--- src/rtl/proc_pkg.sv ---
// Shared definitions for the bus-processor control unit: opcodes, FSM states
// and the positions of the decoded fields inside the stored instruction bits.
package proc_pkg;

  localparam logic [2:0] OP_MV   = 3'b000;
  localparam logic [2:0] OP_MVI  = 3'b001;
  localparam logic [2:0] OP_ADD  = 3'b010;
  localparam logic [2:0] OP_SUB  = 3'b011;
  localparam logic [2:0] OP_LD   = 3'b100;
  localparam logic [2:0] OP_ST   = 3'b101;
  localparam logic [2:0] OP_MVNZ = 3'b110;
  localparam logic [2:0] OP_NOP  = 3'b111;

  typedef enum logic [1:0] {
    S_IDLE = 2'd0,
    S_T1   = 2'd1,
    S_T2   = 2'd2,
    S_T3   = 2'd3
  } state_t;

  // Only the top 9 bits of the instruction word are kept: op, X, Y.
  localparam int IR_W   = 9;
  localparam int OP_MSB = 8;
  localparam int X_MSB  = 5;
  localparam int Y_MSB  = 2;

endpackage

--- src/rtl/proc_control_if.sv ---
// Control bundle between the control FSM (master) and the datapath (slave).
interface proc_control_if #(
  parameter int DATA_W = 16
);
  logic              run;
  logic [DATA_W-1:0] din;
  logic              g_zero;
  logic              dinout;
  logic [7:0]        r_out;
  logic              g_out;
  logic              dout_out;
  logic [7:0]        r_in;
  logic              a_in;
  logic              g_in;
  logic              add_sub;
  logic              addr_in;
  logic              dout_in;
  logic              w_d;
  logic              done;

  modport master (
    input  run, din, g_zero,
    output dinout, r_out, g_out, dout_out, r_in, a_in, g_in, add_sub,
           addr_in, dout_in, w_d, done
  );

  modport slave (
    output run, din, g_zero,
    input  dinout, r_out, g_out, dout_out, r_in, a_in, g_in, add_sub,
           addr_in, dout_in, w_d, done
  );
endinterface

--- src/rtl/proc_control_dec3to8.sv ---
// 3-to-8 one-hot decoder with enable; all outputs low when disabled.
module dec3to8 (
  input  logic       en,
  input  logic [2:0] sel,
  output logic [7:0] y
);

  always_comb begin
    y = 8'h00;
    if (en) y[sel] = 1'b1;
  end

endmodule

--- src/rtl/proc_control.sv ---
// Control FSM of the 8-register bus processor: latches the instruction on run
// and sequences bus selects and load enables over 1-3 execute cycles.
module proc_control
  import proc_pkg::*;
#(
  parameter int DATA_W = 16
) (
  input logic             clock,
  input logic             reset,
  proc_control_if.master  bus
);

  state_t          state;
  logic [IR_W-1:0] ir;
  logic [2:0]      op, rx, ry;

  logic       src_en, dst_en;
  logic [2:0] src_sel, dst_sel;
  logic [7:0] r_out_c, r_in_c;
  logic       dinout_c, g_out_c, a_in_c, g_in_c, add_sub_c;
  logic       addr_in_c, dout_in_c, w_d_c, done_c;

  assign op = ir[OP_MSB -: 3];
  assign rx = ir[X_MSB -: 3];
  assign ry = ir[Y_MSB -: 3];

  // done marks the final cycle of every instruction, so it alone decides
  // whether the sequence returns to IDLE or advances.
  always_ff @(posedge clock) begin
    if (reset) begin
      state <= S_IDLE;
      ir    <= '0;
    end else begin
      case (state)
        S_IDLE: if (bus.run) begin
          ir    <= bus.din[DATA_W-1 -: IR_W];
          state <= S_T1;
        end
        S_T1:    state <= done_c ? S_IDLE : S_T2;
        S_T2:    state <= done_c ? S_IDLE : S_T3;
        S_T3:    state <= S_IDLE;
        default: state <= S_IDLE;
      endcase
    end
  end

  always_comb begin
    src_en    = 1'b0;
    src_sel   = 3'd0;
    dst_en    = 1'b0;
    dst_sel   = 3'd0;
    dinout_c  = 1'b0;
    g_out_c   = 1'b0;
    a_in_c    = 1'b0;
    g_in_c    = 1'b0;
    add_sub_c = 1'b0;
    addr_in_c = 1'b0;
    dout_in_c = 1'b0;
    w_d_c     = 1'b0;
    done_c    = 1'b0;
    case (state)
      S_T1: case (op)
        OP_MV:   begin src_en = 1'b1; src_sel = ry; dst_en = 1'b1; dst_sel = rx; done_c = 1'b1; end
        OP_MVI:  begin dinout_c = 1'b1; dst_en = 1'b1; dst_sel = rx; done_c = 1'b1; end
        OP_ADD, OP_SUB: begin src_en = 1'b1; src_sel = rx; a_in_c = 1'b1; end
        OP_LD, OP_ST:   begin src_en = 1'b1; src_sel = ry; addr_in_c = 1'b1; end
        OP_MVNZ: begin
          src_en  = !bus.g_zero;
          src_sel = ry;
          dst_en  = !bus.g_zero;
          dst_sel = rx;
          done_c  = 1'b1;
        end
        default: done_c = 1'b1;
      endcase
      S_T2: case (op)
        OP_ADD, OP_SUB: begin
          src_en    = 1'b1;
          src_sel   = ry;
          g_in_c    = 1'b1;
          add_sub_c = (op == OP_SUB);
        end
        OP_ST: begin
          src_en    = 1'b1;
          src_sel   = rx;
          dout_in_c = 1'b1;
          w_d_c     = 1'b1;
          done_c    = 1'b1;
        end
        default: ;
      endcase
      // Load data arrives on din one cycle after the address was issued.
      S_T3: case (op)
        OP_ADD, OP_SUB: begin g_out_c = 1'b1; dst_en = 1'b1; dst_sel = rx; done_c = 1'b1; end
        OP_LD:          begin dinout_c = 1'b1; dst_en = 1'b1; dst_sel = rx; done_c = 1'b1; end
        default: ;
      endcase
      default: ;
    endcase
  end

  dec3to8 u_src_dec (
    .en  (src_en),
    .sel (src_sel),
    .y   (r_out_c)
  );

  dec3to8 u_dst_dec (
    .en  (dst_en),
    .sel (dst_sel),
    .y   (r_in_c)
  );

  assign bus.dinout   = dinout_c;
  assign bus.r_out    = r_out_c;
  assign bus.g_out    = g_out_c;
  assign bus.dout_out = 1'b0;
  assign bus.r_in     = r_in_c;
  assign bus.a_in     = a_in_c;
  assign bus.g_in     = g_in_c;
  assign bus.add_sub  = add_sub_c;
  assign bus.addr_in  = addr_in_c;
  assign bus.dout_in  = dout_in_c;
  assign bus.w_d      = w_d_c;
  assign bus.done     = done_c;

endmodule
--- src/flat_wrapper.sv ---
// flat-port wrapper written by rule: the top's interface ports become plain ports
module proc_control_flat import proc_pkg::*;
#(
  parameter int DATA_W = 16
)
  (clock, reset, bus_run, bus_din, bus_g_zero, bus_dinout, bus_r_out, bus_g_out, bus_dout_out, bus_r_in, bus_a_in, bus_g_in, bus_add_sub, bus_addr_in, bus_dout_in, bus_w_d, bus_done);
  proc_control_if #(.DATA_W(DATA_W)) bus_i ();
  input logic clock;
  input logic reset;
  input wire logic [$bits(bus_i.run)-1:0] bus_run;
  input wire logic [$bits(bus_i.din)-1:0] bus_din;
  input wire logic [$bits(bus_i.g_zero)-1:0] bus_g_zero;
  output wire logic [$bits(bus_i.dinout)-1:0] bus_dinout;
  output wire logic [$bits(bus_i.r_out)-1:0] bus_r_out;
  output wire logic [$bits(bus_i.g_out)-1:0] bus_g_out;
  output wire logic [$bits(bus_i.dout_out)-1:0] bus_dout_out;
  output wire logic [$bits(bus_i.r_in)-1:0] bus_r_in;
  output wire logic [$bits(bus_i.a_in)-1:0] bus_a_in;
  output wire logic [$bits(bus_i.g_in)-1:0] bus_g_in;
  output wire logic [$bits(bus_i.add_sub)-1:0] bus_add_sub;
  output wire logic [$bits(bus_i.addr_in)-1:0] bus_addr_in;
  output wire logic [$bits(bus_i.dout_in)-1:0] bus_dout_in;
  output wire logic [$bits(bus_i.w_d)-1:0] bus_w_d;
  output wire logic [$bits(bus_i.done)-1:0] bus_done;
  assign bus_i.run = bus_run;
  assign bus_i.din = bus_din;
  assign bus_i.g_zero = bus_g_zero;
  assign bus_dinout = bus_i.dinout;
  assign bus_r_out = bus_i.r_out;
  assign bus_g_out = bus_i.g_out;
  assign bus_dout_out = bus_i.dout_out;
  assign bus_r_in = bus_i.r_in;
  assign bus_a_in = bus_i.a_in;
  assign bus_g_in = bus_i.g_in;
  assign bus_add_sub = bus_i.add_sub;
  assign bus_addr_in = bus_i.addr_in;
  assign bus_dout_in = bus_i.dout_in;
  assign bus_w_d = bus_i.w_d;
  assign bus_done = bus_i.done;
  proc_control #(.DATA_W(DATA_W)) u_core (.clock(clock), .reset(reset), .bus(bus_i));
endmodule
--- config.mk ---
export PLATFORM = ihp-sg13g2
export DESIGN_NAME = proc_control_flat
export DESIGN_NICKNAME = d
export VERILOG_FILES = /design/src/rtl/proc_pkg.sv /design/src/rtl/proc_control_if.sv /design/src/rtl/proc_control_dec3to8.sv /design/src/rtl/proc_control.sv /design/src/flat_wrapper.sv
export SDC_FILE = /design/constraint.sdc
export NUM_CORES = 1
export LEC_CHECK = 0
export ABC_AREA = 1
export BUFFER_PORTS_ARGS = -buffer_cell sg13g2_buf_2
export CORE_AREA = 20 20 83 86
export CTS_BUF_LIST = sg13g2_buf_16
export CTS_CLUSTER_DIAMETER = 100
export CTS_CLUSTER_SIZE = 4
export DETAILED_ROUTE_END_ITERATION = 12
export DIE_AREA = 0 0 103 106
export PLACE_DENSITY = 0.72
export SLEW_MARGIN = 5
export SYNTH_ARGS = -nofsm -noshare
export SYNTH_HDL_FRONTEND = slang
export SYNTH_SLANG_ARGS = --single-unit
--- constraint.sdc ---
create_clock -name clock -period 2.3 [get_ports clock]
set_clock_uncertainty 0.15 [all_clocks]
set_input_delay 0.345 -clock clock [delete_from_list [all_inputs] [get_ports clock]]
set_output_delay 0.345 -clock clock [all_outputs]
set_load 0.02 [all_outputs]
==> summary.md, run 1 <==
Worst setup path
* Crit-path slowest cell: sg13g2_dfrbpq_1
* Critical Path End Type: output port
* maximum net fanout on the critical path: 6
* Setup CP Type: reg -> out
* cells traversed along the worst timing path: inv_1 > nor2_1 > nand2_1 > nand2_1 > nor2_1 > nor2b_1 > nor2_1 > nand2_2 > nor2_1 > buf_2
* CP peak stage delay: 0.23 ns
* Data arrival, critical path: 1.21 ns
* Critical Path Source Type: register
* cell occurring most often along the worst timing path: sg13g2_nor2_1
* data required time at the worst endpoint: 1.80 ns

Clocking
* clock root buffer: sg13g2_buf_16
* clock slew at reported path FFs: 0.02 ns
* CTS H-tree lvls: 1
* clock insertion delay at the later pin of the skew report: 0.12 ns
* CTS hold repair buffers: 0
* maximum root-to-sink buffer count: 2
* number of clock buffers inserted by TritonCTS: 3
* clk sink count: 11
* number of gates given a new drive strength after cts: 0
* TritonCTS clock tree: done
* Setup Fix Bufs, Post-CTS: 0

STA
* final cycle utilization of the critical path: 74.2%
* final critical delay including setup and external delays: 1.71 ns
* worst slew margin relative to its limit: 88.6%
* slew at the pin with the worst max-slew slack: 0.287 ns
* final setup TNS: 0 ns
* Highest Clock Rate: 0.586 GHz
* unrepaired setup endpoints after global routing: false
* total setup violations reported at the end of the flow: 0
* max-fanout violation count: 0
* Slew Limit Fails: 0
* post-layout worst setup margin: 0.592 ns
* count of final hold-check violations: 0

Global routing
* total congestion overflow after global routing: 0
* largest net degree at the start of global routing: 9
* antenna violations before repair: 0
* global-route wire length before repair: 6.36 mm
* global routing usage summed across all routing layers: 5.38%
* number of global-route vias before repair: 1034

Logic synthesis
* distinct cell type count of the synthesized netlist: 19
* number of warnings printed during yosys synthesis: 1
* portion of the post-synthesis area used by sequential elements: 32.1%
* synthesized flop and latch total: 11
* mean instance size in the synthesized netlist: 11.0 um^2
* number of standard cells after synthesis: 152
* Post-Syn Area: 1680 um^2

Drt
* remaining design rule violation count: 0
* Final ANT Viol Nets: 0
* number of DRC markers in iteration 0: 34
* total length of routed Metal3 wires: 1.70 mm
* vias post-DR: 999
* iteration count of the initial detailed-routing pass: 3
* per-cell routed wire length: 19.4 um
* routed length on Metal2: 2.17 mm
* Metal4 layer wire length in the routed design: 51 um
* Total Wirelength: 3.92 mm
* post-detailed-route via-to-cell ratio: 4.95

Floorplanning
* number of placement rows: 16
* well-tap cell count: 0
* Core Box Area: 3770 um^2
* number of ports placed on the die boundary: 46
* Initial Utilization: 44.5%
* die area: 10900 um^2
* die width: 103 um
* Die Y: 106 um

Pwr
* Static Leak: 104 nW
* maximum vdd drop: 0.00779 V
* Power Dens Cells: 300 nW/um^2

Final layout
* count of fill cells added during filler insertion: 239
* share of the core filled with cells: 58.8%
* area taken by flip-flops and latches: 539 um^2
* Net count, final: 223
* Layout area overhead: 32.3%
* fraction of final layout cells sized beyond drive strength 1: 27.7%
* area of all placed cells without fillers: 2220 um^2
* area used by multi-input combinational logic: 1010 um^2
* antenna cell count: 0

Place
* pre-CTS worst setup slack: 0.755 ns
* Routability Congestion: 0.534
* detailed-placement wirelength estimate: 3.33 mm
* quantity of I/O buffers inserted on ports: 37
* instance area at placement: 2080 um^2

Hold path
* class of the tightest hold or removal check: reg -> reg

Job
* max-capacitance violation count: 0

Status
* outcome: finished, final reports clean

-- where the power goes --
group	internal, mW	switching [mW]
clock network	0.191	0.0548
logic	0.0405	0.0771
registers	0.287	0.0164
-- through the flow --
stage,hold slack (ns),std cells,total power [mW]
floorplan,0.124,162,0.384
global placement,0.146,198,0.417
detailed placement,0.150,198,0.422
CTS,0.155,202,0.670
global route,0.180,202,0.699
finish,0.149,202,0.667
-- cell families after synthesis --
group | after synthesis | share of synthesized area (%)
simple gates | 100 | 48.1
buf+inv | 17 | 6.92
compound gates | 22 | 12.0
flops | 11 | 32.1
other cells | 2 | 0.865
-- layer usage --
| layer | share of wire (%) | GRT usage, % |
|---|---|---|
| Metal2 | 55 | 14.6 |
| Metal3 | 43 | 7.97 |
| Metal4 | 1.3 | 0 |
| Metal5 | 0 | 0 |
-- worst paths after layout --
path	start	depth (start not counted)	endpoint	slack, ns
hold reg to reg	u_core.ir[1]	2	u_core.ir[1]	0.15
setup reg to reg	u_core.ir[8]	6	u_core.state[1]	1.14
hold / removal	u_core.ir[1]	2	u_core.ir[1]	0.15
setup / recovery	u_core.ir[7]	10	bus_r_out[2]	0.59
-- layout make-up --
type                            instances  area share [%]
Clock buffer                            3            6.13
Clock inverter                          1           0.245
Sequential cell                        11            24.3
Tie cell                               12            3.92
Inverter                               13            3.92
Timing Repair Buffer                   40            16.1
Multi-Input combinational cell        122            45.4
-- cells in the final DEF, fill, tap and decap left out --
cell             netlist  final
sg13g2_nand3_1        12     12
sg13g2_tiehi           1     11
sg13g2_nor2b_1         2      2
sg13g2_nand4_1         1      1
sg13g2_nand2_1        36     36
sg13g2_inv_2           2      2
sg13g2_a21oi_1        11     11
sg13g2_nand2b_2        1      1
sg13g2_nand2_2         5      5
sg13g2_buf_16          0      3
sg13g2_buf_1           4      3
sg13g2_nor2_1         35     35
sg13g2_a22oi_1         1      1
sg13g2_nand2b_1        1      1
sg13g2_nor2_2          7      7
sg13g2_o21ai_1        10     10
sg13g2_inv_8           1      1
sg13g2_tielo           1      1
sg13g2_dfrbpq_1       11     11
sg13g2_buf_2           0     37
sg13g2_inv_1          10     11
-- state kept, by name, indices dropped and copies added, names as in the netlist --
signal and flops:
u_core.state 2, u_core.ir 9
-- cells in the mapped netlist --
master	n	area (um^2)
sg13g2_a21oi_1	11	99.8
sg13g2_a22oi_1	1	10.8
sg13g2_buf_1	4	29.0
sg13g2_dfrbpq_1	11	539
sg13g2_inv_1	10	54.4
sg13g2_inv_2	2	14.5
sg13g2_inv_8	1	18.1
sg13g2_nand2_1	36	261
sg13g2_nand2_2	5	54.4
sg13g2_nand2b_1	1	9.07
sg13g2_nand2b_2	1	14.5
sg13g2_nand3_1	12	109
sg13g2_nand4_1	1	10.9
sg13g2_nor2_1	35	254
sg13g2_nor2_2	7	76.2
sg13g2_nor2b_1	2	18.1
sg13g2_o21ai_1	10	90.7
sg13g2_tiehi	1	7.26
sg13g2_tielo	1	7.26
-- critical path: cells and delay by family, from the launching register on --
kind          cells  cell delay [ns]
buf+inv           2             0.25
simple gates      8             0.60
flops             1             0.23
No activity file was read; power rests on OpenSTA's default activity.
==> run 2, diff against run 1 <==
--- a/config.mk
+++ b/config.mk
@@ -5,7 +5,7 @@
 export SDC_FILE = /design/constraint.sdc
 export NUM_CORES = 1
 export LEC_CHECK = 0
-export ABC_AREA = 1
+export ABC_AREA = 0
 export BUFFER_PORTS_ARGS = -buffer_cell sg13g2_buf_2
 export CORE_AREA = 20 20 83 86
 export CTS_BUF_LIST = sg13g2_buf_16
@@ -13,7 +13,7 @@
 export CTS_CLUSTER_SIZE = 4
 export DETAILED_ROUTE_END_ITERATION = 12
 export DIE_AREA = 0 0 103 106
-export PLACE_DENSITY = 0.72
+export PLACE_DENSITY = 0.74
 export SLEW_MARGIN = 5
 export SYNTH_ARGS = -nofsm -noshare
 export SYNTH_HDL_FRONTEND = slang
==> constraint.sdc (replaced) <==
create_clock -name clock -period 1.6 [get_ports clock]
set_clock_uncertainty 0.15 [all_clocks]
set_input_delay 0.24 -clock clock [delete_from_list [all_inputs] [get_ports clock]]
set_output_delay 0.24 -clock clock [all_outputs]
set_load 0.02 [all_outputs]
==> run 2 against run 1 <==
- sequential share of layout area shrank 2.8 points
- worst setup slack lost 0.69 ns
- hold slack lost 0.038 ns
- count of clock-buffer cells in the layout is the same
- the flow now finishes with violations (setup timing)
==> summary.md, run 2 <==
Status
* outcome: complete, but fails checks, was finished, final reports clean
* violations in the final reports: setup timing

Final layout
* highest-count cells in the layout ignoring fill and taps: sg13g2_buf_2 (41), sg13g2_buf_1 (31), sg13g2_nand2_1 (22), was sg13g2_buf_2 (37), sg13g2_nand2_1 (36), sg13g2_nor2_1 (35)
* Layout Cells excl Fill: 215, was 202
* area of all placed cells without fillers: 2550 um^2, was 2220 um^2
* fraction of final layout cells sized beyond drive strength 1: 29.8%, was 27.7%
* flip-flop count of the largest register after layout: 9, unchanged
* share of the core filled with cells: 67.6%, was 58.8%
* register with the most flip-flops: u_core.ir, unchanged
* Layout area overhead: 45.7%, was 32.3%
* antenna cell count: 0, unchanged
* registers with the highest flip-flop counts: u_core.ir: 9 flops, u_core.state: 2 flops, unchanged
* leading cell type in the layout, fill and taps excluded: sg13g2_buf_2, unchanged
* Net count, final: 236, was 223
* count of fill cells added during filler insertion: 192, was 239

Global routing
* global routing usage summed across all routing layers: 5.78%, was 5.38%
* number of global-route vias before repair: 1131, was 1034
* global-route wire length before repair: 7.14 mm, was 6.36 mm
* largest net degree at the start of global routing: 9, unchanged
* total congestion overflow after global routing: 0, unchanged
* antenna violations before repair: 0, unchanged

STA
* unrepaired setup endpoints after global routing: true, was false
* total setup violations reported at the end of the flow: 9, was 0
* max-fanout violation count: 0, unchanged
* slew at the pin with the worst max-slew slack: 0.221 ns, was 0.287 ns
* worst hold slack: 0.111 ns, was 0.149 ns
* count of final hold-check violations: 0, unchanged
* worst slew margin relative to its limit: 91.2%, was 88.6%
* Highest Clock Rate: 0.589 GHz
* final cycle utilization of the critical path: 106%
* final setup TNS: -0.559 ns, was 0 ns
* Slew Limit Fails: 0, unchanged
* final critical delay including setup and external delays: 1.70 ns
* post-layout worst setup margin: -0.0989 ns, was 0.592 ns

Drt
* Final ANT Viol Nets: 0, unchanged
* post-detailed-route via-to-cell ratio: 5.49, was 4.95
* remaining design rule violation count: 0, unchanged
* per-cell routed wire length: 22.0 um, was 19.4 um
* Total Wirelength: 4.74 mm, was 3.92 mm
* iteration count of the initial detailed-routing pass: 4, was 3
* number of DRC markers in iteration 0: 81, was 34
* vias post-DR: 1180, was 999

Clocking
* maximum root-to-sink buffer count: 2, unchanged
* clock slew at reported path FFs: 0.02 ns, about the same
* clock insertion delay at the later pin of the skew report: 0.12 ns, about the same
* CTS hold repair buffers: 0, unchanged
* CTS H-tree lvls: 1, unchanged
* TritonCTS clock tree: done, unchanged
* number of clock buffers inserted by TritonCTS: 3, unchanged
* clk sink count: 11, unchanged
* clock root buffer: sg13g2_buf_16, unchanged

Place
* detailed-placement wirelength estimate: 3.55 mm, was 3.33 mm
* Placed Instances: 189, was 198
* Routability Congestion: 0.537, was 0.534
* quantity of I/O buffers inserted on ports: 37, unchanged
* instance area at placement: 2150 um^2, was 2080 um^2

Worst setup path
* cells traversed along the worst timing path: nor2b_2 > buf_1 > a22oi_1 > a21o_1 > nand2_1 > nor4_2 > buf_2, was inv_1 > nor2_1 > nand2_1 > nand2_1 > nor2_1 > nor2b_1 > nor2_1 > nand2_2 > nor2_1 > buf_2
* CP peak stage delay: 0.20 ns, was 0.23 ns
* Data arrival, critical path: 1.31 ns, was 1.21 ns
* Crit-path slowest cell: sg13g2_a21o_1, was sg13g2_dfrbpq_1
* Critical Path End Type: output port, unchanged
* Critical Path Source Type: register, unchanged
* Setup CP Type: reg -> out, unchanged
* data required time at the worst endpoint: 1.21 ns, was 1.80 ns
* maximum net fanout on the critical path: 5, was 6

Logic synthesis
* mean instance size in the synthesized netlist: 13.1 um^2, was 11.0 um^2
* largest family of logic cells by synthesized area: simple AND/OR/NAND/NOR gates, unchanged
* simple logic cell fraction of the synthesized area: 38.0%, was 48.1%
* distinct cell type count of the synthesized netlist: 30, was 19
* share of the synthesized netlist area taken by xor and xnor gates: 1.66%, was 0%
* portion of the post-synthesis area used by sequential elements: 30.7%, was 32.1%
* post-synth top area cell: sg13g2_dfrbpq_1, unchanged
* number of standard cells after synthesis: 134, was 152
* number of warnings printed during yosys synthesis: 1, unchanged
* most common flop cell mapped by yosys: sg13g2_dfrbpq_1, unchanged
* top post-synthesis cells by area: sg13g2_dfrbpq_1 (31%), sg13g2_nand2_1 (9.5%), sg13g2_a21oi_1 (7.2%), was sg13g2_dfrbpq_1 (32%), sg13g2_nand2_1 (16%), sg13g2_nor2_1 (15%)
* Yosys top cell area share: 30.7%, was 32.1%
* synthesized flop and latch total: 11, unchanged
* Post-Syn Area: 1750 um^2, was 1680 um^2
* most instantiated cells after synthesis: sg13g2_nand2_1 (23), sg13g2_a21oi_1 (14), sg13g2_dfrbpq_1 (11), was sg13g2_nand2_1 (36), sg13g2_nor2_1 (35), sg13g2_nand3_1 (12)
* multiplexer share of the synthesized area: 2.07%, was 0%
* compound-cell area share of the yosys netlist: 17.4%, was 12.0%
* count leader, synth: sg13g2_nand2_1, unchanged

Floorplanning
* number of placement rows: 16, unchanged
* Initial Utilization: 46.4%, was 44.5%
* die area: 10900 um^2, unchanged
* Core Box Area: 3770 um^2, unchanged
* Die Y: 106 um, unchanged
* die width: 103 um, unchanged
* number of ports placed on the die boundary: 46, unchanged
* well-tap cell count: 0, unchanged

Pwr
* maximum vdd drop: 0.00653 V, was 0.00779 V
* Static Leak: 93.9 nW, was 104 nW
* Power Dens Cells: 359 nW/um^2, was 300 nW/um^2

Job
* max-capacitance violation count: 0, unchanged

Hold path
* class of the tightest hold or removal check: in -> reg, was reg -> reg

-- run 2: cell types whose count changed after synthesis, moves of 5 or more --
cell	change
sg13g2_nand3_1	-11
sg13g2_and3_1	+5
sg13g2_nand3b_1	+5
sg13g2_nand2_1	-13
sg13g2_nor2_2	-5
sg13g2_nor2_1	-29
sg13g2_and2_1	+6
sg13g2_nand2_2	-5
sg13g2_nor3_1	+6
-- run 2: layer usage --
layer   track usage, %  routed length, um  share of wire (%)  vias up
Metal5               0                  0                  0        -
Metal4           0.414                141                3.0        0
Metal3            7.24               1930                 41       30
Metal2            17.1               2670                 56      535
Metal1               -                  -                  -      615
-- run 2: kinds of logic (layout without fill, tap and decap cells) --
logic type | count (synthesis) | in the layout
and+or+nand+nor | 73 | 73
AOI/OAI and AO/OA | 30 | 30
buffers and inverters | 14 | 85
DFF | 11 | 11
other | 2 | 12
xor gates and xnor gates | 2 | 2
muxes | 2 | 2
-- run 2: where the power goes --
part,switching (mW),internal [mW]
Sequential,0.0154,0.397
Clock,0.0834,0.274
Combinational,0.0796,0.0666
Total,0.178,0.738
-- run 2: timing repair --
action,4_1_cts,5_1_grt
endpoints found under the hold margin,0,0
pin swaps,14,15
resized for setup,14,8
setup endpoints to repair,16,16
setup buffers,14,8
-- run 2: worst max-delay path: cells and delay by family (launching register included) --
kind	cells	cell delay, ns
simple gates	3	0.41
buf+inv	2	0.22
flops	1	0.19
compound gates	2	0.37
-- run 2: worst paths after layout --
path	slack [ns]	startpoint	endpoint	cells after the start
max	-0.1	u_core.state[0]	bus_r_out[4]	7
min	0.11	reset	u_core.ir[6]	2
max reg2reg	0.46	u_core.state[0]	u_core.ir[5]	6
min reg2reg	0.16	u_core.ir[1]	u_core.ir[1]	2
-- run 2: layout make-up --
type | instances | area, um^2 | share of cell area (%)
clock buffers | 3 | 136 | 5.33
clock inverters | 1 | 5.44 | 0.213
inverters | 6 | 32.7 | 1.28
multi-input cells | 107 | 1090 | 42.5
flip-flops and latches | 11 | 548 | 21.5
tie cells | 12 | 87.1 | 3.41
repair buffers | 75 | 659 | 25.8
-- run 2: through the flow --
stage                     total power, mW  setup slack, ns
final                               0.916          -0.0989
after global placement              0.525           0.0500
after global routing                0.947           -0.161
after floorplan                     0.502           0.0444
after detailed placement            0.531          0.00625
after CTS                           0.906          -0.0297
